`config.mk`:
```
export PLATFORM = asap7
export DESIGN_NAME = spi_master
export DESIGN_NICKNAME = d
export VERILOG_FILES = /design/src/rtl/spi_master.sv
export SDC_FILE = /design/constraint.sdc
export NUM_CORES = 1
export LEC_CHECK = 0
export ABC_AREA = 1
export BUFFER_PORTS_ARGS = -buffer_cell BUFx2_ASAP7_75t_R
export CORE_UTILIZATION = 46
export CORNER = TC
export CTS_CLUSTER_SIZE = 10
export DETAILED_ROUTE_END_ITERATION = 7
export GPL_TIMING_DRIVEN = 0
export PLACE_DENSITY_LB_ADDON = 0.05
export SYNTH_ARGS = -nofsm -noshare
export SYNTH_HDL_FRONTEND = slang
export SYNTH_SLANG_ARGS = --single-unit
```
`constraint.sdc`:
```
# times in ps, capacitances in fF
create_clock -name clk -period 270 [get_ports clk]
set_clock_uncertainty 20 [all_clocks]
set_input_delay 67.5 -clock clk [delete_from_list [all_inputs] [get_ports clk]]
set_output_delay 67.5 -clock clk [all_outputs]
set_load 5 [all_outputs]
```
`src/rtl/spi_master.sv`:
```
// spi_master: SPI initiator for the spiMemory responder.
// Runs one 16-bit frame per transaction, MSB first: 7-bit address, R/W bit
// (1 = read), then 8 data bits (driven on mosi for a write, sampled from miso
// for a read).
//
// Ports:
//   clk       system clock, rising edge
//   reset     asynchronous, active-high reset
//   start     transaction request, accepted only in IDLE
//   rw, addr, wdata  transaction fields, latched on accept
//   busy      high from the cycle after accept until done
//   done      one-cycle completion pulse
//   rdata     last read byte, held between reads
//   sclk_pin  SPI clock (idles high)
//   cs_pin    chip select, active low (idles high)
//   mosi_pin  serial data to responder
//   miso_pin  serial data from responder
module spi_master #(
  parameter int CLKDIV = 4
) (
  input  logic       clk,
  input  logic       reset,
  input  logic       start,
  input  logic       rw,
  input  logic [6:0] addr,
  input  logic [7:0] wdata,
  output logic       busy,
  output logic       done,
  output logic [7:0] rdata,
  output logic       sclk_pin,
  output logic       cs_pin,
  output logic       mosi_pin,
  input  logic       miso_pin
);

  localparam int CW = $clog2(CLKDIV) + 1;
  localparam logic [CW-1:0] RELOAD = CW'(CLKDIV - 1);

  localparam logic [2:0] S_IDLE = 3'd0;
  localparam logic [2:0] S_LEAD = 3'd1;
  localparam logic [2:0] S_LOW  = 3'd2;
  localparam logic [2:0] S_HIGH = 3'd3;
  localparam logic [2:0] S_GAP  = 3'd4;
  localparam logic [2:0] S_DONE = 3'd5;

  logic [2:0]    state_q, state_d;
  logic [CW-1:0] cnt_q, cnt_d;
  logic [3:0]    k_q, k_d;
  logic [15:0]   frame_q, frame_d;
  logic [7:0]    shadow_q, shadow_d;
  logic [7:0]    rdata_q, rdata_d;
  logic          sclk_q, sclk_d;
  logic          cs_q, cs_d;
  logic          mosi_q, mosi_d;
  logic          busy_q, busy_d;
  logic          done_q, done_d;

  logic          is_read;
  logic          cnt_zero;

  assign is_read  = frame_q[8];
  assign cnt_zero = (cnt_q == '0);

  // Next-state and divider logic
  always_comb begin
    state_d  = state_q;
    cnt_d    = cnt_q;
    k_d      = k_q;
    frame_d  = frame_q;
    shadow_d = shadow_q;
    rdata_d  = rdata_q;

    case (state_q)
      S_IDLE: begin
        if (start) begin
          frame_d  = {addr, rw, wdata};
          k_d      = '0;
          cnt_d    = RELOAD;
          shadow_d = '0;
          state_d  = S_LEAD;
        end
      end
      S_LEAD: begin
        if (cnt_zero) begin
          cnt_d   = RELOAD;
          state_d = S_LOW;
        end else begin
          cnt_d = cnt_q - CW'(1);
        end
      end
      S_LOW: begin
        if (cnt_zero) begin
          cnt_d   = RELOAD;
          state_d = S_HIGH;
        end else begin
          cnt_d = cnt_q - CW'(1);
        end
      end
      S_HIGH: begin
        if (cnt_zero) begin
          cnt_d = RELOAD;
          if (k_q == 4'd15) begin
            state_d = S_GAP;
          end else begin
            k_d     = k_q + 4'd1;
            state_d = S_LOW;
          end
        end else begin
          cnt_d = cnt_q - CW'(1);
        end
      end
      S_GAP: begin
        if (cnt_zero) begin
          cnt_d   = RELOAD;
          state_d = S_DONE;
        end else begin
          cnt_d = cnt_q - CW'(1);
        end
      end
      S_DONE: begin
        if (is_read) rdata_d = shadow_q;
        state_d = S_IDLE;
      end
      default: begin
        state_d = S_IDLE;
      end
    endcase

    // Pins are registered from the current state, so every pin change lands
    // one clk after the state change. sclk_q still low in the first HIGH
    // cycle marks the clk edge on which sclk_pin rises: miso is sampled there.
    if (state_q == S_HIGH && !sclk_q && is_read && k_q[3])
      shadow_d = {shadow_q[6:0], miso_pin};
  end

  // Registered pin values
  always_comb begin
    cs_d   = 1'b1;
    sclk_d = 1'b1;
    mosi_d = 1'b0;
    busy_d = 1'b0;
    done_d = 1'b0;
    case (state_q)
      S_LEAD: begin
        cs_d   = 1'b0;
        busy_d = 1'b1;
      end
      S_LOW: begin
        cs_d   = 1'b0;
        sclk_d = 1'b0;
        busy_d = 1'b1;
        mosi_d = (is_read && k_q[3]) ? 1'b0 : frame_q[4'd15 - k_q];
      end
      S_HIGH: begin
        cs_d   = 1'b0;
        busy_d = 1'b1;
        mosi_d = mosi_q;
      end
      S_GAP: begin
        busy_d = 1'b1;
      end
      S_DONE: begin
        done_d = 1'b1;
      end
      default: ;
    endcase
  end

  always_ff @(posedge clk or posedge reset) begin
    if (reset) begin
      state_q  <= S_IDLE;
      cnt_q    <= '0;
      k_q      <= '0;
      frame_q  <= '0;
      shadow_q <= '0;
      rdata_q  <= '0;
      sclk_q   <= 1'b1;
      cs_q     <= 1'b1;
      mosi_q   <= 1'b0;
      busy_q   <= 1'b0;
      done_q   <= 1'b0;
    end else begin
      state_q  <= state_d;
      cnt_q    <= cnt_d;
      k_q      <= k_d;
      frame_q  <= frame_d;
      shadow_q <= shadow_d;
      rdata_q  <= rdata_d;
      sclk_q   <= sclk_d;
      cs_q     <= cs_d;
      mosi_q   <= mosi_d;
      busy_q   <= busy_d;
      done_q   <= done_d;
    end
  end

  assign busy     = busy_q;
  assign done     = done_q;
  assign rdata    = rdata_q;
  assign sclk_pin = sclk_q;
  assign cs_pin   = cs_q;
  assign mosi_pin = mosi_q;

endmodule

```
==> flow_summary_export.csv, run 1 <==
group,metric,value,unit
min_path,hold_class,"in2reg",
logic_synthesis,synthCells,240,
global_routing,grt_pass1_wl,992,um
timing,tns,0,ps
timing,maxSlewHeadroom,0.350,
critical_path,crit_family,"flip-flops",
critical_path,crit_type,"reg2reg",
final_layout,drive_above_1_share,0.303,
final_layout,final_cells,407,
route,drc,0,
clock_network,cts.sinks,47,
timing,fmax,3750,MHz
logic_synthesis,yosys_warnings,1,
route,drt_iter0_drc,28,
place,gp_routability_congestion,0.518,
floorplan,initial_core_util,0.469,
final_layout,n_antenna_cell,0,
timing,timing.final.crit_share,0.988,
logic_synthesis,synthTopCellsByArea,"DFFASRHQNx1 51%, AO21x1 7.7%, NOR2x1 5.0%",
logic_synthesis,yosysSeqAreaShare,0.506,
global_routing,grt.total_usage,0.0677,
pwr,vdd_ir_drop_max,3.93,mV
timing,finalHoldViolCount,0,
clock_network,insertion_delay,56,ps
clock_network,htreeDepth,2,
route,vias,2291,
clock_network,numCtsBuffers,5,
critical_path,crit_slowest_cell,"DFFASRHQNx1",
timing,finalCriticalPeriod,267,ps
logic_synthesis,synth_ff_type,"DFFASRHQNx1",
pwr,powerDensity,18000,nW/um^2
critical_path,ff2ff_setup_slack,3,ps
clock_network,clk_path_buf_depth,2,
floorplan,die_y,10.8,um
route,ant_nets,0,
timing,setup_viol,0,
logic_synthesis,synth_most_common_cell,"DFFASRHQNx1",
logic_synthesis,synthArstFlopShare,1.00,
clock_network,cts_tree,"built",
final_layout,fillCellCount,455,
critical_path,cp_cell_sequence,"INVx4 -> AND3x1 -> INVx1 -> NAND2x2 -> NOR2x1 -> AO21x2 -> OAI21x1",
clock_network,root_buffer,"BUFx2",
final_layout,final_nets,362,
critical_path,critPathMaxFanout,6,
clock_network,cts-resized-gates,0,
critical_path,crit_required,291,ps
floorplan,fp.dieW,10.8,um
pwr,leakage,31.4,nW
route,firstDrtPassIters,3,
route,wl_per_cell,1.46,um
place,place_inst,382,
logic_synthesis,synth_top_cell_area_share,0.506,
timing,slew_viol_final,0,
critical_path,path_buf_inv,2,
route,drt_wl_total,594,um
logic_synthesis,ys_ff_latch,47,
timing,rsz0062_at_grt,"yes",
logic_synthesis,avgSynthCellArea,0.147,sq um
global_routing,grt_pass1_vias,2315,
global_routing,grt_max_degree,48,
logic_synthesis,syn_area,35.2,sq um
critical_path,critical-path-max-stage-delay,82,ps
logic_synthesis,synth_common_cells,"47 x DFFASRHQNx1, 38 x INVx1, 31 x AO21x1",
job,max-cap-violations,0,
route,routed_via_density,5.63,
floorplan,coreArea,75.1,sq um
clock_network,clk_pin_slew,42,ps
floorplan,io_pins,33,
timing,tightest_slew,208,ps
outcome,status,"finished, final reports clean",
critical_path,critPathArrivalTime,288,ps
place,dpl.hpwl,438,um
floorplan,rows,32,
floorplan,dieArea,116,sq um
place,io_buffers,32,
logic_synthesis,yosys.area.top_type,"DFFASRHQNx1",
critical_path,critPathLaunchType,"flip-flop",
logic_synthesis,ys_types,28,
global_routing,grt.overflow.total,0,
critical_path,end_kind,"flip-flop",
final_layout,area_delta_synth_final,24.7,%
==> sequential cells by signal, summed over array words and instances (netlist names) <==
name and cells:
cs_pin 1, busy 1, cnt_q 3, frame_q 16
k_q 4, sclk_pin 1, rdata 8, mosi_pin 1
shadow_q 8, done 1, state_q 3
==> worst reg2reg max path, stage delays in order, from the launching register on <==
cell and delay [ps]:
DFFASRHQNx1 82, INVx4 20, AND3x1 31, INVx1 15, NAND2x2 23, NOR2x1 20
AO21x2 32, OAI21x1 9
==> power breakdown <==
part           switching [mW]  total (mW)  leakage (nW)  internal (mW)
Clock                  0.0660       0.114         0.964         0.0484
Sequential             0.0311       0.266          7.37          0.235
Combinational           0.230       0.409          23.1          0.179
Total                   0.327       0.790          31.4          0.463
==> stage by stage <==
step,instance area (sq um),setup WS (ps),power (mW),utilization,hold slack [ps]
after floorplan,37.3,5.27,0.590,-,35.5
after global placement,41.5,-8.97,0.634,0.553,36.5
after detailed placement,41.5,-9.30,0.637,0.553,38.5
after CTS,42.7,0.261,0.763,0.569,2.34
after global routing,44.0,-4.77,0.821,0.585,0.247
final,44.0,3.25,0.790,0.585,3.22
==> path summary, 6_finish.rpt <==
| path | start | end | cells past startpoint |
|---|---|---|---|
| max in group asynchronous | reset | cs_pin | 2 |
| worst max register to register | state_q[2] | cnt_q[1] | 7 |
| worst min register to register | cnt_q[1] | cnt_q[1] | 1 |
| min in group asynchronous | reset | rdata[0] | 2 |
| worst min-delay path | addr[4] | frame_q[13] | 2 |
| worst max-delay path | state_q[2] | cnt_q[1] | 7 |
==> routing by layer <==
metal  wire (um)  vias up  global-route usage
M1             -      922                   -
M7             0        -                   0
M5            19        0              0.0205
M2           230     1264               0.142
M3           306       83               0.144
M4            36       22              0.0233
M6             0        0                   0
==> logic make-up after synthesis <==
logic type      count (synthesis)  synth area share
simple gates                   70             0.203
buf+inv                        54            0.0869
other cells                     1           0.00124
flops                          47             0.506
compound gates                 68             0.204
==> area by class of cell <==
type	count	area (sq um)	share of cell area
flip-flops and latches	47	17.8	0.405
clock inverters	1	0.0729	0.00166
clock buffers	7	0.744	0.0169
multi-input cells	138	14.4	0.327
repair buffers	49	3.95	0.0899
tie cells	47	2.06	0.0468
plain buffers	8	0.802	0.0182
inverters	46	2.27	0.0517
well taps	64	1.87	0.0425
==> repair_timing <==
item,in CTS,in global routing
endpoints found under the hold margin,0,3
endpoints found under the setup margin,17,16
hold buffers,0,3
pin swaps,1,3
setup buffers,4,10
==> cell usage in the layout, fill, tap and decap left out, drive strengths merged <==
cell        n
OAI21      15
AO22        8
AOI21       8
BUF        64
AO21       33
AND3       16
OA21        4
INV        47
NOR2       22
OR2         3
OR4         1
OR3         5
NAND3       2
NAND2      19
TIEHI      47
AND2        2
DFFASRHQN  47
No activity file was read; power rests on OpenSTA's default activity.
==> inputs of run 2 (changes only) <==
--- a/config.mk
+++ b/config.mk
@@ -7,6 +7,7 @@
 export LEC_CHECK = 0
 export ABC_AREA = 1
 export BUFFER_PORTS_ARGS = -buffer_cell BUFx2_ASAP7_75t_R
+export CORE_ASPECT_RATIO = 2
 export CORE_UTILIZATION = 46
 export CORNER = TC
 export CTS_CLUSTER_SIZE = 10
==> run 2 against run 1 <==
Against the previous run:
- sequential share of layout area fell by 0.75 points
- sequential power is essentially flat
- utilization rose by 1.4 points
- first-iteration DRC count up 3.6%
- critical endpoint is now rdata[7]
- largest cell class unchanged
==> flow_summary_export.csv, run 2 (synthesis gave the netlist of run 1 again) <==
group,metric,value,unit
outcome,status,"finished, final reports clean",
floorplan,io_pins,33,
critical_path,critPathLaunchType,"flip-flop",
timing,setup_viol,0,
timing,finalHoldViolCount,0,
global_routing,globalRoutem3Util,0.160,
place,place_area,42.3,sq um
floorplan,initial_core_util,0.471,
pwr,powerDensity,17700,nW/um^2
final_layout,n_antenna_cell,0,
route,dr_wl_m4,41,um
final_layout,area_delta_synth_final,27.1,%
final_layout,final_nets,360,
pwr,leakage,31.7,nW
floorplan,dieArea,118,sq um
final_layout,largest_reg_flops,16,
critical_path,ff2ff_setup_slack,7,ps
critical_path,crit_required,305,ps
route,wl_m2,187,um
clock_network,insertion_delay,58,ps
timing,rsz0062_at_grt,"no",
pwr,clkPwrFrac,0.151,
route,routed_via_density,5.29,
timing,timing.final.crit_share,0.976,
place,io_buffers,32,
route,drt_iter0_drc,29,
critical_path,critical-path-max-stage-delay,78,ps
floorplan,fp.dieW,8.19,um
final_layout,drive_above_1_share,0.308,
route,drc,0,
critical_path,path_buf_inv,3,
job,max-cap-violations,0,
clock_network,cts.sinks,47,
route,firstDrtPassIters,2,
critical_path,critPathArrivalTime,299,ps
timing,fmax,3800,MHz
final_layout,final_cells,431,
clock_network,clk_pin_slew,27,ps
route,ant_nets,0,
clock_network,htreeDepth,2,
critical_path,end_kind,"flip-flop",
timing,maxSlewHeadroom,0.327,
route,drt_wl_total,609,um
global_routing,grt.overflow.total,0,
global_routing,use_m4,0.0243,
place,gp_routability_congestion,0.510,
global_routing,grt_use_m2,0.115,
pwr,cellInternalPower,0.458,mW
critical_path,crit_slowest_cell,"DFFASRHQNx1",
critical_path,cp_cell_sequence,"INVx4 -> BUFx3 -> AND3x4 -> AND2x4 -> BUFx4f -> NOR2x1 -> AO21x1",
clock_network,clk_path_buf_depth,2,
global_routing,grt_pass1_wl,1010,um
pwr,p_comb_frac,0.511,
final_layout,final_cell_mix,"47 x DFFASRHQNx1, 47 x TIEHIx1, 36 x INVx1",
pwr,p_sw,0.333,mW
critical_path,critPathMaxFanout,10,
final_layout,top_register,"frame_q",
clock_network,numCtsBuffers,5,
floorplan,coreArea,74.8,sq um
timing,finalCriticalPeriod,263,ps
global_routing,grt.total_usage,0.0683,
floorplan,rows,45,
critical_path,crit_family,"flip-flops",
pwr,design_power_total,0.791,mW
route,wl_m3,353,um
global_routing,grt_max_degree,48,
global_routing,grt_pass1_vias,2190,
place,place_inst,408,
route,wl_per_cell,1.41,um
critical_path,crit_type,"reg2reg",
clock_network,cts_tree,"built",
min_path,hold_class,"in2reg",
place,dpl.hpwl,471,um
final_layout,design_area,44.8,sq um
timing,slew_viol_final,0,
route,vias,2281,
pwr,switching_share,0.420,
global_routing,busiest_layer,"M3",
timing,tightest_slew,216,ps
floorplan,die_y,14.4,um
clock_network,root_buffer,"BUFx4",
clock_network,cts_hold_buffers,0,
pwr,pwr-share-seq,0.337,
pwr,vdd_ir_drop_max,4.25,mV
[run 2: final timing paths]
kind	startpoint	endpoint	cells after the start
setup / recovery	state_q[2]	rdata[7]	7
hold / removal	wdata[0]	frame_q[0]	2
setup reg to reg	state_q[2]	rdata[7]	7
hold reg to reg	cnt_q[1]	cnt_q[1]	1
max in group asynchronous	reset	sclk_pin	2
min in group asynchronous	reset	state_q[1]	2
[run 2: power by group through the flow]
stage | registers [mW] | logic [mW] | clock network, mW
after CTS | 0.267 | 0.376 | 0.122
final | 0.267 | 0.404 | 0.120
after floorplan | 0.273 | 0.317 | 0
after detailed placement | 0.277 | 0.361 | 0
after global routing | 0.270 | 0.426 | 0.130
after global placement | 0.276 | 0.358 | 0
[run 2: area by class of cell]
class,count,area [sq um]
Fill cell,430,30.0
Multi-Input combinational cell,138,14.6
Sequential cell,47,17.8
Buffer,8,0.860
Inverter,46,2.30
Tie cell,47,2.06
Tap cell,90,2.62
Clock buffer,6,0.685
Timing Repair Buffer,47,3.70
Clock inverter,2,0.190
[run 2: layer usage]
metal,part of all wire,vias to the layer above
M1,-,918
M7,0,-
M2,0.31,1246
M5,0.044,0
M3,0.58,90
M4,0.067,27
M6,0,0
[run 2: what timing repair did]
action | 4_1_cts | 5_1_grt
pin swaps | 1 | 6
gates resized for setup | 0 | 6
endpoints found under the setup margin | 17 | 20
setup buffers | 2 | 13
[run 2: stage by stage]
step	worst slack, ps	setup TNS, ps	utilization	hold slack, ps
after floorplan	5.27	0	-	35.5
after global placement	-11.0	-27.5	0.565	37.0
after detailed placement	-11.1	-46.1	0.565	38.2
after global routing	0.233	0	0.599	1.26
final	6.59	0	0.599	5.48
after CTS	-0.0860	-0.0860	0.580	4.26
==> inputs of run 3 (changes only) <==
--- a/config.mk
+++ b/config.mk
@@ -5,7 +5,6 @@
 export SDC_FILE = /design/constraint.sdc
 export NUM_CORES = 1
 export LEC_CHECK = 0
-export ABC_AREA = 1
 export BUFFER_PORTS_ARGS = -buffer_cell BUFx2_ASAP7_75t_R
 export CORE_ASPECT_RATIO = 2
 export CORE_UTILIZATION = 46
==> run 3 against run 2 <==
Against the previous run:
- power decreased by 1.1%
- sequential cell count unchanged
- count of clock-buffer cells in the layout increased by 1
- utilization increased by 0.43 points
- largest cell class unchanged
- the run now ends with setup timing unresolved
- global-route usage increased by 0.22 points
- first-iteration DRC count increased by 72%
- via count increased by 1.0%
- hold slack improved by 2.8 ps
- critical path depth unchanged
- critical path type unchanged
- worst setup slack got worse by 11 ps
==> flow_summary_export.csv, run 3 <==
group,metric,value,unit
clock_network,root_buffer,"BUFx4",
job,max-cap-violations,0,
final_layout,finish.utilization,0.603,
place,place_area,41.9,sq um
critical_path,crit_slowest_cell,"DFFASRHQNx1",
global_routing,grt_pass1_wl,1040,um
final_layout,final_nets,352,
timing,finalHoldViolCount,0,
floorplan,fp.dieW,8.16,um
floorplan,die_y,14.3,um
logic_synthesis,yosys.area.top_type,"DFFASRHQNx1",
final_layout,final_cell_mix,"47 x DFFASRHQNx1, 47 x TIEHIx1, 38 x BUFx2",
logic_synthesis,ys_types,33,
logic_synthesis,yosys_warnings,1,
route,drt_iter0_drc,50,
outcome,status,"finished with violations",
logic_synthesis,synth_xor_area_frac,0.00460,
logic_synthesis,synth_common_cells,"47 x DFFASRHQNx1, 28 x INVx1, 19 x NAND2x1",
timing,timing.final.crit_share,1.02,
pwr,leakage,35.3,nW
logic_synthesis,synth_top_cell_area_share,0.511,
pwr,powerDensity,17500,nW/um^2
logic_synthesis,synthArstFlopShare,1.00,
place,gp_routability_congestion,0.500,
timing,maxSlewHeadroom,0.356,
timing,rsz0062_at_grt,"yes",
route,drc,0,
floorplan,dieArea,117,sq um
critical_path,critical-path-max-stage-delay,62,ps
route,routed_via_density,5.45,
clock_network,cts_hold_buffers,0,
timing,slew_viol_final,0,
critical_path,crit_required,292,ps
critical_path,cp_cell_sequence,"BUFx12 -> INVx8 -> OR3x2 -> OR4x1 -> BUFx6f -> OAI21x1 -> OA21x2",
timing,finalCriticalPeriod,274,ps
min_path,hold_class,"in2reg",
floorplan,rows,45,
critical_path,crit_type,"reg2reg",
critical_path,end_kind,"flip-flop",
global_routing,grt.total_usage,0.0705,
clock_network,clk_path_buf_depth,2,
route,wl_per_cell,1.48,um
logic_synthesis,yosys.area_share.simple,0.218,
clock_network,htreeDepth,2,
critical_path,critPathLaunchType,"flip-flop",
place,io_buffers,32,
pwr,vdd_ir_drop_max,4.19,mV
critical_path,reg2reg_depth,7,
timing,fmax,3650,MHz
logic_synthesis,synth_ff_type,"DFFASRHQNx1",
route,firstDrtPassIters,2,
final_layout,area_delta_synth_final,28.3,%
timing,setup_viol,1,
logic_synthesis,synth_comb_area_leader,"simple AND/OR/NAND/NOR gates",
logic_synthesis,synth_most_common_cell,"DFFASRHQNx1",
critical_path,critPathArrivalTime,296,ps
logic_synthesis,synth_adder_area_share,0,
clock_network,cts.sinks,47,
final_layout,drive_above_1_share,0.363,
logic_synthesis,avgSynthCellArea,0.150,sq um
critical_path,critPathMaxFanout,5,
logic_synthesis,yosysSeqAreaShare,0.511,
clock_network,numCtsBuffers,5,
logic_synthesis,synthCells,232,
logic_synthesis,syn_area,34.9,sq um
route,ant_nets,0,
route,drt_wl_total,624,um
clock_network,insertion_delay,57,ps
final_layout,top_register,"frame_q",
logic_synthesis,synth-compound-area-share,0.176,
final_layout,largest_reg_flops,16,
min_path,hold_depth,2,
global_routing,grt.overflow.total,0,
timing,tightest_slew,206,ps
floorplan,io_pins,33,
timing,timing.final.ws_setup,-4.26,ps
place,dpl.hpwl,455,um
final_layout,n_antenna_cell,0,
final_layout,design_area,44.7,sq um
outcome,violations,"setup timing",
clock_network,cts_tree,"built",
global_routing,grt_pass1_vias,2274,
floorplan,initial_core_util,0.470,
logic_synthesis,synthTopCellsByArea,"DFFASRHQNx1 51%, OA21x2 5.3%, NAND2x1 4.8%",
global_routing,grt_max_degree,48,
route,vias,2304,
logic_synthesis,ys_ff_latch,47,
clock_network,clk_pin_slew,26,ps
floorplan,coreArea,74.1,sq um
critical_path,ff2ff_setup_slack,-4,ps
==> run 3: power breakdown <==
group / total [mW] / internal [mW] / switching [mW]
Combinational: 0.341 / 0.179 / 0.163
Sequential: 0.312 / 0.267 / 0.0453
Clock: 0.129 / 0.0630 / 0.0660
Total: 0.782 / 0.508 / 0.274
==> run 3: per-stage QoR <==
| stage | setup WS, ps | hold slack, ps | TNS [ps] | power, mW | instances |
|---|---|---|---|---|---|
| finish | -4.26 | 8.29 | -4.26 | 0.782 | 423 |
| global route | -10.4 | 4.98 | -17.4 | 0.812 | 423 |
| CTS | -4.69 | 7.18 | -4.69 | 0.775 | 419 |
| detailed placement | -14.0 | 38.3 | -219 | 0.639 | 400 |
| global placement | -13.8 | 37.7 | -201 | 0.636 | 400 |
| floorplan | 1.67 | 36.1 | 0 | 0.597 | 278 |
==> run 3: critical path: cells and delay by family, from the launching register on <==
family / cells / cell delay (ps)
compound gates: 2 / 32
simple gates: 2 / 83
buf+inv: 3 / 60
flops: 1 / 62
==> run 3: layer usage <==
metal	up-vias	track usage	wire (um)
M1	925	-	-
M2	1289	0.121	196
M3	71	0.165	370
M4	19	0.0245	34
M5	0	0.0297	22
M6	0	0	0
M7	-	0	0
==> run 3: cell families (layout without fill, tap and decap cells) <==
| kind of cell | count (synthesis) | count (layout) |
|---|---|---|
| buffers and inverters | 45 | 100 |
| AND/OR/NAND/NOR | 82 | 82 |
| AO/OA/AOI/OAI | 56 | 56 |
| flip-flops | 47 | 47 |
| XOR/XNOR | 1 | 1 |
| other | 1 | 47 |
==> run 3: path summary, 6_finish.rpt <==
path / startpoint / end
max in group asynchronous: reset / cs_pin
max: state_q[2] / shadow_q[0]
min: wdata[5] / frame_q[5]
max reg2reg: state_q[2] / shadow_q[0]
min reg2reg: rdata[4] / rdata[4]
min in group asynchronous: reset / frame_q[6]
==> run 3: repair_timing <==
action                                 CTS  global route
cloned                                   1             1
setup buffers                           11             4
setup endpoints to repair               22            30
resized for setup                        6             8
endpoints found under the hold margin    0             0
pin swaps                                5             6
==> run 3: area by class of cell <==
type                       count  area [sq um]
tap                           90          2.62
buffer                        13          1.63
clock inverter                 1        0.0729
inverter                      30          1.50
fill                         411          29.4
tie                           47          2.06
timing repair buffer          49          4.02
multi-input combinational    139          14.1
sequential                    47          17.8
clock buffer                   7         0.889
